==> src/rtl/fetch_pkg.sv <==
// Shared types and constants for the instruction fetch unit.
package fetch_pkg;
  typedef enum logic [1:0] {
    ST_FETCH = 2'd0,
    ST_HOLD  = 2'd1,
    ST_DROP  = 2'd2
  } fetch_state_e;

  localparam logic [31:0] NOP_INST = 32'h0000_0000;
  localparam logic [31:0] WORD_INC = 32'd4;

  typedef struct packed {
    logic [31:0] pc;
    logic [31:0] inst;
  } fetch_word_t;

  function automatic logic [31:0] word_align(input logic [31:0] a);
    return {a[31:2], 2'b00};
  endfunction
endpackage

==> src/rtl/fetch_if.sv <==
// Instruction memory request/ack bus between the fetch unit and imem.
interface fetch_if;
  logic        imem_req;
  logic [31:0] imem_addr;
  logic        imem_ack;
  logic [31:0] imem_rdata;

  modport master (output imem_req, imem_addr, input imem_ack, imem_rdata);
  modport slave  (input imem_req, imem_addr, output imem_ack, imem_rdata);
endinterface

==> src/rtl/fetch_holdbuf.sv <==
// One-entry skid buffer for a word acked while IF/ID is stalled.
module fetch_holdbuf
  import fetch_pkg::*;
(
  input  logic        clk,
  input  logic        rst_n,
  input  logic        load,
  input  logic        clr,
  input  fetch_word_t wr_word,
  output logic        vld,
  output fetch_word_t rd_word
);
  logic        vld_q, vld_d;
  fetch_word_t word_q, word_d;

  always_comb begin
    vld_d  = vld_q;
    word_d = word_q;
    if (load) begin
      vld_d  = 1'b1;
      word_d = wr_word;
    end else if (clr) begin
      vld_d  = 1'b0;
    end
  end

  always_ff @(posedge clk or negedge rst_n) begin
    if (!rst_n) begin
      vld_q  <= 1'b0;
      word_q <= '0;
    end else begin
      vld_q  <= vld_d;
      word_q <= word_d;
    end
  end

  assign vld     = vld_q;
  assign rd_word = word_q;
endmodule

==> src/rtl/fetch_unit.sv <==
// Single-outstanding instruction fetch with IF/ID register and redirect.
// Optional FETCH_DELAY_SLOT_EN: word following a branch is delivered as a delay slot.
module fetch_unit
  import fetch_pkg::*;
#(
  parameter logic [31:0] RESET_PC = 32'h0000_0000
) (
  input  logic        clk,
  input  logic        rst_n,
  input  logic        stall,
  input  logic        isbranch,
  input  logic [31:0] branch_pc,
  fetch_if.master     imem,
  output logic [31:0] if_id_pc,
  output logic [31:0] if_id_inst,
  output logic        if_id_valid
);
  fetch_state_e state_q, state_d;
  logic [31:0]  addr_q, addr_d;
  logic [31:0]  pend_q, pend_d;
  logic         pend_vld_q, pend_vld_d;
  logic         started_q, started_d;
  fetch_word_t  ifid_q, ifid_d;
  logic         ifid_vld_q, ifid_vld_d;

  logic         buf_load, buf_clr, buf_vld;
  fetch_word_t  buf_word, acked_word;
  logic         req, ack, redirect;
  logic [31:0]  target, seq_next;

  // Request stays low until the first edge after reset release.
  assign req        = started_q && (state_q != ST_HOLD);
  assign ack        = req && imem.imem_ack;
  assign redirect   = isbranch && !stall;
  assign target     = word_align(branch_pc);
  assign acked_word = '{pc: addr_q, inst: imem.imem_rdata};
  assign seq_next   = pend_vld_q ? pend_q : addr_q + WORD_INC;

  always_comb begin
    state_d    = state_q;
    addr_d     = addr_q;
    pend_d     = pend_q;
    pend_vld_d = pend_vld_q;
    started_d  = 1'b1;
    ifid_d     = ifid_q;
    ifid_vld_d = ifid_vld_q;
    buf_load   = 1'b0;
    buf_clr    = 1'b0;
    case (state_q)
      ST_FETCH: begin
        if (redirect) begin
`ifdef FETCH_DELAY_SLOT_EN
          if (ack) begin
            ifid_d     = acked_word;
            ifid_vld_d = 1'b1;
            addr_d     = target;
            pend_vld_d = 1'b0;
          end else if (!req) begin
            ifid_vld_d = 1'b0;
            addr_d     = target;
            pend_vld_d = 1'b0;
          end else begin
            // In-flight word is the delay slot; branch target waits behind it.
            ifid_vld_d = 1'b0;
            pend_d     = target;
            pend_vld_d = 1'b1;
          end
`else
          ifid_vld_d = 1'b0;
          if (req && !ack) begin
            pend_d     = target;
            pend_vld_d = 1'b1;
            state_d    = ST_DROP;
          end else begin
            addr_d = target;
          end
`endif
        end else if (ack) begin
          if (!stall) begin
            ifid_d     = acked_word;
            ifid_vld_d = 1'b1;
            addr_d     = seq_next;
            pend_vld_d = 1'b0;
          end else begin
            buf_load = 1'b1;
            state_d  = ST_HOLD;
          end
        end else if (!stall) begin
          ifid_vld_d = 1'b0;
        end
      end
      ST_HOLD: begin
        if (!stall) begin
          buf_clr    = 1'b1;
          state_d    = ST_FETCH;
          pend_vld_d = 1'b0;
`ifdef FETCH_DELAY_SLOT_EN
          ifid_d     = buf_word;
          ifid_vld_d = buf_vld;
          addr_d     = redirect ? target
                     : (pend_vld_q ? pend_q : buf_word.pc + WORD_INC);
`else
          if (redirect) begin
            ifid_vld_d = 1'b0;
            addr_d     = target;
          end else begin
            ifid_d     = buf_word;
            ifid_vld_d = buf_vld;
            addr_d     = buf_word.pc + WORD_INC;
          end
`endif
        end
      end
      ST_DROP: begin
        // Address stays on the abandoned request until imem acks it.
        if (redirect) pend_d = target;
        if (!stall)   ifid_vld_d = 1'b0;
        if (ack) begin
          addr_d     = redirect ? target : pend_q;
          pend_vld_d = 1'b0;
          state_d    = ST_FETCH;
        end
      end
      default: state_d = ST_FETCH;
    endcase
  end

  always_ff @(posedge clk or negedge rst_n) begin
    if (!rst_n) begin
      state_q    <= ST_FETCH;
      addr_q     <= RESET_PC;
      pend_q     <= '0;
      pend_vld_q <= 1'b0;
      started_q  <= 1'b0;
      ifid_q     <= '{pc: 32'h0, inst: NOP_INST};
      ifid_vld_q <= 1'b0;
    end else begin
      state_q    <= state_d;
      addr_q     <= addr_d;
      pend_q     <= pend_d;
      pend_vld_q <= pend_vld_d;
      started_q  <= started_d;
      ifid_q     <= ifid_d;
      ifid_vld_q <= ifid_vld_d;
    end
  end

  fetch_holdbuf u_holdbuf (
    .clk     (clk),
    .rst_n   (rst_n),
    .load    (buf_load),
    .clr     (buf_clr),
    .wr_word (acked_word),
    .vld     (buf_vld),
    .rd_word (buf_word)
  );

  assign imem.imem_req  = req;
  assign imem.imem_addr = addr_q;
  assign if_id_pc       = ifid_q.pc;
  assign if_id_inst     = ifid_q.inst;
  assign if_id_valid    = ifid_vld_q;
endmodule

==> src/flat_wrapper.sv <==
// flat-port wrapper written by rule: the top's interface ports become plain ports
module fetch_unit_flat import fetch_pkg::*;
#(
  parameter logic [31:0] RESET_PC = 32'h0000_0000
)
  (clk, rst_n, stall, isbranch, branch_pc, if_id_pc, if_id_inst, if_id_valid, imem_imem_req, imem_imem_addr, imem_imem_ack, imem_imem_rdata);
  fetch_if imem_i ();
  input  logic clk;
  input  logic rst_n;
  input  logic stall;
  input  logic isbranch;
  input  logic [31:0] branch_pc;
  output logic [31:0] if_id_pc;
  output logic [31:0] if_id_inst;
  output logic if_id_valid;
  output wire logic [$bits(imem_i.imem_req)-1:0] imem_imem_req;
  output wire logic [$bits(imem_i.imem_addr)-1:0] imem_imem_addr;
  input wire logic [$bits(imem_i.imem_ack)-1:0] imem_imem_ack;
  input wire logic [$bits(imem_i.imem_rdata)-1:0] imem_imem_rdata;
  assign imem_imem_req = imem_i.imem_req;
  assign imem_imem_addr = imem_i.imem_addr;
  assign imem_i.imem_ack = imem_imem_ack;
  assign imem_i.imem_rdata = imem_imem_rdata;
  fetch_unit #(.RESET_PC(RESET_PC)) u_core (.clk(clk), .rst_n(rst_n), .stall(stall), .isbranch(isbranch), .branch_pc(branch_pc), .imem(imem_i), .if_id_pc(if_id_pc), .if_id_inst(if_id_inst), .if_id_valid(if_id_valid));
endmodule
==> config.mk <==
export PLATFORM = asap7
export DESIGN_NAME = fetch_unit_flat
export DESIGN_NICKNAME = d
export VERILOG_FILES = /design/src/rtl/fetch_pkg.sv /design/src/rtl/fetch_if.sv /design/src/rtl/fetch_holdbuf.sv /design/src/rtl/fetch_unit.sv /design/src/flat_wrapper.sv
export SDC_FILE = /design/constraint.sdc
export NUM_CORES = 1
export LEC_CHECK = 0
export ABC_AREA = 1
export BUFFER_PORTS_ARGS = -buffer_cell BUFx2_ASAP7_75t_R
export CAP_MARGIN = 20
export CORE_MARGIN = 0.75
export CORE_UTILIZATION = 60
export CORNER = BC
export CTS_CLUSTER_DIAMETER = 30
export DETAILED_ROUTE_END_ITERATION = 16
export PLACE_DENSITY = 0.87
export SYNTH_ARGS = -nofsm -noshare
export SYNTH_HDL_FRONTEND = slang
export SYNTH_HIERARCHICAL = 1
export SYNTH_MINIMUM_KEEP_SIZE = 0
export SYNTH_SLANG_ARGS = --single-unit
==> constraint.sdc <==
# times in ps, capacitances in fF
create_clock -name clk -period 410 [get_ports clk]
set_clock_uncertainty 15 [all_clocks]
set_input_delay 20.5 -clock clk [delete_from_list [all_inputs] [get_ports clk]]
set_output_delay 20.5 -clock clk [all_outputs]
set_load 10 [all_outputs]
==> run_results.csv, run 1 <==
group,metric,value,unit
sta,finalCritPeriodShare,83.6,%
sta,timing.slew.headroom,34.6,%
grt,grt_pass1_vias,14400,
synth,syn_avg_cell_area,0.125,µm²
placement,place_congestion,0.633,
layout,nets,2221,
clocking,cts-root-buf,"BUFx4",
synth,synth-seq-cells,198,
grt,grt_max_degree,65,
clocking,clk_latency,66,ps
grt,grt_usage,15.2,%
route,via_per_inst,6.96,
layout,area_growth,26.2,%
job,max_cap_violations,0,
route,wire_per_inst,2.03,µm
die,rows,65,
worst_setup_path,crit_fanout,30,
clocking,cts_tree,"done",
route,antenna_left,0,
die,dieArea,370,µm²
sta,hold_viol_final,0,
sta,finalMaxSlewViolations,0,
placement,dp.cells,1946,
placement,place_area,209,µm²
worst_setup_path,criticalPathCategory,"register to register",
die,io_pins,167,
die,initial_utilization,60.8,%
worst_setup_path,crit_path_end_kind,"register",
clocking,cts-resized-gates,0,
sta,period_needed,343,ps
layout,antenna_cells,0,
grt,grt_first_pass_wirelength,7210,µm
synth,ys_seq_area_share,39.7,%
layout,fin_cells,2295,
synth,syn_area,189,µm²
worst_setup_path,startpoint_type,"register",
clocking,cts_inserted_buffers,17,
route,dr_total_vias,16000,
placement,portBuffers,164,
layout,fill_cells,1350,
die,fp.dieH,19.2,µm
sta,timing.fmax,2920,MHz
power,p_total,4.55,mW
route,drt_iter0_markers,444,
grt,gr-total-overflow,0,
sta,whs,0.635,ps
clocking,clock-sinks,198,
die,coreArea,311,µm²
worst_setup_path,cp.arrival,377,ps
clocking,cts_max_path_buffers,2,
synth,ys_types,36,
layout,final_cell_mix,"481 x BUFx2, 274 x INVx1, 199 x TIEHIx1",
power,peakVddDrop,5.79,mV
outcome,status,"complete, no violations",
clocking,cts_htree_levels,4,
sta,tightest_slew,209,ps
die,die_w,19.2,µm
clocking,ctsHoldBuffers,308,
route,first_pass_iters,6,
route,drc_errors,0,
synth,synth_warnings,34,
power,p_per_area,19100,nW/µm²
clocking,clk_pin_slew,19,ps
hold_path,hp-class,"input port to register",
route,drt_wl_total,4660,µm
power,power.leakage,120,nW
layout,finalInstanceArea,238,µm²
sta,tns,0,ps
worst_setup_path,cp.required,444,ps
layout,drive_gt1_share,30.7,%
layout,layout_commonest_cell,"BUFx2",
sta,rsz0062_at_grt,"no",
synth,synthCells,1508,
placement,dp_hpwl,3000,µm
sta,setup_viol,0,
clocking,post-cts-setup-buffers,0,
## layer usage
metal	track usage, %	vias up	wire (µm)
M6	0	0	2
M4	3.78	155	617
M1	-	5860	-
M7	0	-	0
M3	32.4	1409	2420
M2	35.0	8557	1510
M5	2.82	2	113
## synth_stat cells
library cell  number  area share [%]
AO22x1             3            0.21
NAND2x2            4            0.31
BUFx6f             2            0.15
AND4x1             8            0.43
OR4x1              4            0.22
AOI211x1           5            0.46
OAI21x1           85             5.2
AND5x1             1           0.062
BUFx4f             8            0.49
OA211x2            2            0.12
AO221x1            3            0.23
OAI22x1            2            0.15
AOI21x1           45             2.8
OR2x2              4            0.19
NOR2x1           172             8.0
NAND3x1           16             1.4
AOI22x1           18             1.4
INVx1            274             6.3
XOR2x2            22             1.9
OR3x1              2           0.093
DFFASRHQNx1      198              40
AND3x1            62             2.9
AO21x1           193             8.9
AND2x2            40             1.9
BUFx2             56             2.2
OR5x1              1           0.062
BUFx12f            6            0.83
INVx4              1           0.046
TIEHIx1            2           0.046
NOR2x2             4            0.31
NAND2x1          192             8.9
BUFx3              5            0.23
OA21x2            45             2.4
AO32x1            13            0.80
INVx2              3           0.093
NOR3x1             7            0.59
## state kept, by name, summed over array words and instances, names as in the netlist
signal and count:
u_core/u_holdbuf/rd_word 64, u_core/if_id_inst 32, u_core/state_q 2, u_core/if_id_pc 32, u_core/pend_q 32, u_core/imem.imem_addr 32, u_core/pend_vld_q 1, u_core/u_holdbuf/vld 1
u_core/if_id_valid 1, u_core/started_q 1
## layout make-up
class                      instances  area (µm²)  area share, %
tap                              130        3.79           1.59
tie                              199        8.70           3.65
timing repair buffer             505        37.7           15.8
inverter                         278        12.2           5.14
multi-input combinational        953        94.5           39.7
clock inverter                    13        2.68           1.13
sequential                       198        75.1           31.5
clock buffer                      19        3.67           1.54
## logic make-up (layout without fill, tap and decap cells)
group | after synthesis | in the layout | synth area share (%)
and+or+nand+nor | 517 | 517 | 25.2
AOI/OAI and AO/OA | 414 | 414 | 22.8
buffers and inverters | 355 | 815 | 10.4
DFF | 198 | 198 | 39.7
xor gates and xnor gates | 22 | 22 | 1.87
other | 2 | 199 | 0.0463
## final timing paths
path                                         startpoint                      endpoint  slack, ps  cells after the start
setup / recovery                      u_core/state_q[0]     u_core/imem.imem_addr[11]         67                      7
hold / removal                             branch_pc[2]      u_core/imem.imem_addr[2]        0.6                      7
setup reg to reg                      u_core/state_q[0]     u_core/imem.imem_addr[11]         67                      7
hold reg to reg            u_core/u_holdbuf/rd_word[43]  u_core/u_holdbuf/rd_word[43]         24                      1
max in group asynchronous                         rst_n   u_core/u_holdbuf/rd_word[1]        303                      5
min in group asynchronous                         rst_n          u_core/if_id_inst[1]          6                      4
## report_power, final
part	internal [mW]	leakage (nW)	switching, mW	total (mW)
registers	1.15	23.1	0.291	1.44
clock network	0.279	4.76	0.316	0.596
logic	0.915	92.4	1.60	2.52
total	2.34	120	2.21	4.55
## critical path, cell delays in order (launching register included)
cell         delay (ps)
DFFASRHQNx1          73
NAND2x1              46
OA21x2               26
NOR2x2               25
NAND2x2              59
BUFx6f               32
NOR3x1               17
AOI22x1              12
## stage by stage
step	setup WS, ps	utilization [%]
global placement	86.1	67.2
finish	67.4	76.7
global route	64.4	76.7
detailed placement	86.0	67.2
floorplan	138	-
CTS	77.9	76.5
Power figures use the tool's default switching activity.
==> run 2, diff against run 1 <==
--- a/config.mk
+++ b/config.mk
@@ -9,11 +9,11 @@
 export BUFFER_PORTS_ARGS = -buffer_cell BUFx2_ASAP7_75t_R
 export CAP_MARGIN = 20
 export CORE_MARGIN = 0.75
-export CORE_UTILIZATION = 60
+export CORE_UTILIZATION = 54
 export CORNER = BC
 export CTS_CLUSTER_DIAMETER = 30
 export DETAILED_ROUTE_END_ITERATION = 16
-export PLACE_DENSITY = 0.87
+export PLACE_DENSITY = 0.83
 export SYNTH_ARGS = -nofsm -noshare
 export SYNTH_HDL_FRONTEND = slang
 export SYNTH_HIERARCHICAL = 1
==> constraint.sdc (replaced) <==
# times in ps, capacitances in fF
create_clock -name clk -period 280 [get_ports clk]
set_clock_uncertainty 15 [all_clocks]
set_input_delay 14 -clock clk [delete_from_list [all_inputs] [get_ports clk]]
set_output_delay 14 -clock clk [all_outputs]
set_load 10 [all_outputs]
==> run_results.csv, run 2 (synthesized netlist as in run 1, its figures left out) <==
group,metric,value,unit
placement,dp_hpwl,3110,µm
layout,drive_gt1_share,33.3,%
route,dr_wl_m4,574,µm
die,dieArea,408,µm²
power,power.leakage,127,nW
layout,final_util,70.3,%
sta,timing.fmax,3700,MHz
clocking,cts_max_path_buffers,2,
layout,fill_cells,1557,
placement,place_ws,11.4,ps
layout,fin_cells,2387,
route,drc_errors,0,
route,drt_wl_total,4670,µm
outcome,status,"complete, no violations",
placement,place_congestion,0.610,
layout,largest_reg_flops,64,
grt,grt_first_pass_wirelength,7270,µm
clocking,clk_latency,69,ps
route,dr_total_vias,16100,
worst_setup_path,startpoint_type,"register",
layout,nets,2307,
grt,gr-total-overflow,0,
layout,antenna_cells,0,
sta,fin_ws,9.39,ps
job,max_cap_violations,0,
sta,timing.slew.headroom,22.9,%
layout,multi_input_area,94.6,µm²
sta,tightest_slew,247,ps
layout,area_growth,29.6,%
worst_setup_path,criticalPathCategory,"register to register",
worst_setup_path,crit_fanout,33,
clocking,clock-sinks,198,
die,coreArea,348,µm²
placement,place_area,212,µm²
clocking,cts-root-buf,"BUFx4",
worst_setup_path,crit_path_end_kind,"register",
hold_path,hp-class,"input port to register",
grt,grt_pass1_vias,14600,
sta,rsz0062_at_grt,"no",
worst_setup_path,cp.required,314,ps
layout,layout_commonest_cell,"BUFx2",
die,io_pins,167,
hold_path,min-delay-start,"branch_pc[16]",
die,die_w,20.2,µm
sta,tns,0,ps
worst_setup_path,cp.arrival,304,ps
sta,setup_viol,0,
route,first_pass_iters,4,
placement,dp.cells,1984,
placement,portBuffers,164,
power,peakVddDrop,8.69,mV
layout,finalInstanceArea,245,µm²
route,wl_m2,1560,µm
worst_setup_path,timing.rr.start,"u_core/state_q[1]",
route,via_per_inst,6.75,
die,fp.dieH,20.2,µm
layout,final_cell_mix,"531 x BUFx2, 274 x INVx1, 199 x TIEHIx1",
sta,whs,2.72,ps
power,p_total,6.72,mW
die,rows,69,
grt,grt_usage,13.8,%
sta,period_needed,271,ps
route,drt_iter0_markers,319,
route,wire_per_inst,1.96,µm
sta,finalMaxSlewViolations,0,
sta,finalCritPeriodShare,96.6,%
grt,grt_max_degree,67,
die,initial_utilization,54.3,%
worst_setup_path,critPathLaunch,"u_core/state_q[1]",
route,antenna_left,0,
route,topRoutingLayerUsed,"M7",
clocking,clk_pin_slew,17,ps
sta,hold_viol_final,0,
layout,seq_area,75.1,µm²
clocking,cts_tree,"done",
route,dr_wl_m3,2420,µm
clocking,cts_inserted_buffers,17,
clocking,cts_htree_levels,4,
power,p_per_area,27400,nW/µm²
run 2: final cells by class:
| type | count | area share, % |
|---|---|---|
| repair buffers | 591 | 18.3 |
| flip-flops and latches | 198 | 30.7 |
| tie cells | 199 | 3.56 |
| multi-input cells | 953 | 38.6 |
| clock inverters | 4 | 0.155 |
| clock buffers | 26 | 1.99 |
| well taps | 138 | 1.64 |
| inverters | 278 | 5.00 |
run 2: power breakdown:
part	total (mW)	switching (mW)	internal, mW
registers	2.09	0.408	1.68
logic	3.74	2.36	1.38
clock network	0.881	0.392	0.489
total	6.72	3.16	3.55
run 2: layer usage:
layer | vias to the layer above | track usage (%)
M1 | 6030 | -
M2 | 8603 | 31.8
M3 | 1317 | 29.5
M4 | 154 | 3.21
M5 | 4 | 2.64
M6 | 2 | 0
M7 | - | 0
run 2: what timing repair did:
item                                    CTS  global route
setup buffers                             0             8
endpoints found under the setup margin    0            44
endpoints found under the hold margin   202             3
hold buffers                            362             3
resized for setup                         0             2
run 2: final timing paths:
check                                                to  slack (ps)  cells after the start
max                           u_core/imem.imem_addr[25]           9                     12
min                           u_core/imem.imem_addr[16]           3                      8
max reg2reg                   u_core/imem.imem_addr[25]           9                     12
min reg2reg                u_core/u_holdbuf/rd_word[46]          23                      1
max in group asynchronous     u_core/imem.imem_addr[26]         164                      5
min in group asynchronous  u_core/u_holdbuf/rd_word[37]          11                      6
run 2: worst max-delay path: stages, from the launching register on:
cell and delay (ps):
DFFASRHQNx1 53, INVx4 15, NOR2x2 12, NOR2x2 12, NAND2x2 8, BUFx2 16
NAND2x2 13, NOR2x2 12, NOR2x2 13, NAND2x2 12, BUFx10 24, AND2x2 25
AOI21x1 9
==> run 3, diff against run 2 <==
--- a/config.mk
+++ b/config.mk
@@ -8,6 +8,7 @@
 export ABC_AREA = 1
 export BUFFER_PORTS_ARGS = -buffer_cell BUFx2_ASAP7_75t_R
 export CAP_MARGIN = 20
+export CORE_ASPECT_RATIO = 1.25
 export CORE_MARGIN = 0.75
 export CORE_UTILIZATION = 54
 export CORNER = BC
==> run_results.csv, run 3 (synthesized netlist as in run 1, its figures left out) <==
group,metric,value,unit
clocking,cts_inserted_buffers,17,
worst_setup_path,crit_chain,"BUFx3, NOR2x2, NOR2x2, NAND2x2, BUFx2, NAND2x2, NOR2x2, NOR2x2, NAND2x2, BUFx12f, AND2x2, AOI21x1",
sta,tightest_slew,191,ps
route,drt_wl_total,4640,µm
placement,place_congestion,0.624,
placement,place_area,212,µm²
clocking,cts_tree,"done",
die,initial_utilization,54.4,%
worst_setup_path,critPathLaunch,"u_core/state_q[0]",
die,dieArea,408,µm²
grt,gr-total-overflow,0,
worst_setup_path,crit_path_end,"u_core/imem.imem_addr[22]",
die,rows,77,
sta,whs,2.62,ps
die,coreArea,347,µm²
placement,place_ws,18.8,ps
power,p_per_area,27300,nW/µm²
sta,hold_viol_final,0,
sta,finalMaxSlewViolations,0,
layout,largest_reg_flops,64,
placement,dp.cells,1993,
placement,portBuffers,164,
sta,rsz0062_at_grt,"no",
grt,grt_first_pass_wirelength,7320,µm
clocking,clk_latency,68,ps
worst_setup_path,crit_fanout,26,
worst_setup_path,path_depth,12,
worst_setup_path,cp_num_buf_inv,3,
worst_setup_path,crit_slowest_cell,"DFFASRHQNx1",
sta,tns,0,ps
layout,final_cell_mix,"545 x BUFx2, 274 x INVx1, 199 x TIEHIx1",
route,drc_errors,0,
worst_setup_path,timing.rr.start,"u_core/state_q[0]",
worst_setup_path,ff2ff_path_depth,12,
route,antenna_left,0,
clocking,cts_max_path_buffers,2,
layout,antenna_cells,0,
grt,gr-usage-m4,2.68,%
worst_setup_path,crit_top_cell,"NOR2x2",
layout,area_growth,30.8,%
worst_setup_path,crit_path_end_kind,"register",
route,first_pass_iters,4,
route,dr_total_vias,15900,
sta,timing.slew.headroom,40.4,%
worst_setup_path,cp_top_family,"simple AND/OR/NAND/NOR gates",
hold_path,hp-class,"input port to async pin",
die,die_w,18.2,µm
layout,final_util,71.2,%
layout,finalInstanceArea,247,µm²
sta,setup_viol,0,
layout,fin_cells,2409,
worst_setup_path,r2r_setup_slack,8,ps
grt,use_m2,31.1,%
placement,dp_hpwl,3170,µm
layout,fill_cells,1628,
grt,top_usage_layer,"M2",
clocking,clk_pin_slew,15,ps
sta,timing.fmax,3680,MHz
grt,grt_max_degree,79,
worst_setup_path,cp.required,317,ps
worst_setup_path,cp.arrival,308,ps
worst_setup_path,timing.rr.end,"u_core/imem.imem_addr[22]",
grt,grt_pass1_vias,15000,
grt,grt_usage,13.9,%
sta,finalCritPeriodShare,97.0,%
power,p_total,6.73,mW
power,peakVddDrop,16.6,mV
clocking,cts-root-buf,"BUFx4",
route,wire_per_inst,1.93,µm
worst_setup_path,slowest_delay,48,ps
layout,layout_commonest_cell,"BUFx2",
power,power.leakage,127,nW
sta,period_needed,272,ps
outcome,status,"complete, no violations",
worst_setup_path,startpoint_type,"register",
clocking,clock-sinks,198,
die,fp.dieH,22.4,µm
layout,drive_gt1_share,33.6,%
route,via_per_inst,6.61,
grt,use_m3,30.8,%
clocking,cts_htree_levels,4,
sta,fin_ws,8.46,ps
job,max_cap_violations,0,
route,drt_iter0_markers,343,
die,io_pins,167,
layout,nets,2311,
worst_setup_path,criticalPathCategory,"register to register",
==> run 3: changes by cell type in the layout (fill, tap and decap cells not counted), moves of 2 or more <==
cell,before,now
BUFx2,531,545
BUFx3,48,35
CKINVDCx6p67,0,4
AND2x2,39,37
AND2x4,1,3
BUFx12,4,2
==> run 3: worst min-delay path by stage <==
stage                              from                   endpoint  cells past startpoint
after floorplan                   rst_n       u_core/if_id_inst[0]                      0
after global placement            rst_n          u_core/pend_q[26]                      1
after detailed placement          rst_n          u_core/pend_q[26]                      1
after CTS                 branch_pc[21]  u_core/imem.imem_addr[21]                      8
after global routing       branch_pc[6]   u_core/imem.imem_addr[6]                      7
final                             rst_n          u_core/pend_q[26]                      5
==> run 3: power breakdown <==
group	total, mW	switching [mW]	leakage (nW)	internal (mW)
Sequential	2.10	0.412	23.1	1.68
Clock	0.882	0.443	4.86	0.439
Combinational	3.76	2.36	99.1	1.40
==> run 3: tightest hold or removal path: cells and delay by family <==
kind,cells,cell delay (ps)
buffers and inverters,5,101
==> run 3: layout make-up <==
type | instances | area (µm²) | share of cell area [%]
Multi-Input combinational cell | 953 | 94.7 | 38.4
Sequential cell | 198 | 75.1 | 30.4
Timing Repair Buffer | 595 | 45.3 | 18.4
Inverter | 278 | 12.2 | 4.96
Tie cell | 199 | 8.70 | 3.52
Tap cell | 154 | 4.49 | 1.82
Clock buffer | 20 | 4.01 | 1.62
Clock inverter | 12 | 2.36 | 0.956
==> run 3: per-layer routing <==
layer	vias up	wire length (µm)	part of all wire, %
M7	-	0	0
M4	116	492	11
M1	6040	-	-
M2	8636	1540	33
M3	1125	2490	54
M6	0	1	0.022
M5	2	120	2.6
==> run 3: repair_timing <==
item	CTS	global route
setup buffers	0	2
hold buffers	378	4
hold endpoints to repair	231	4
setup endpoints to repair	0	34
gates resized for setup	0	6
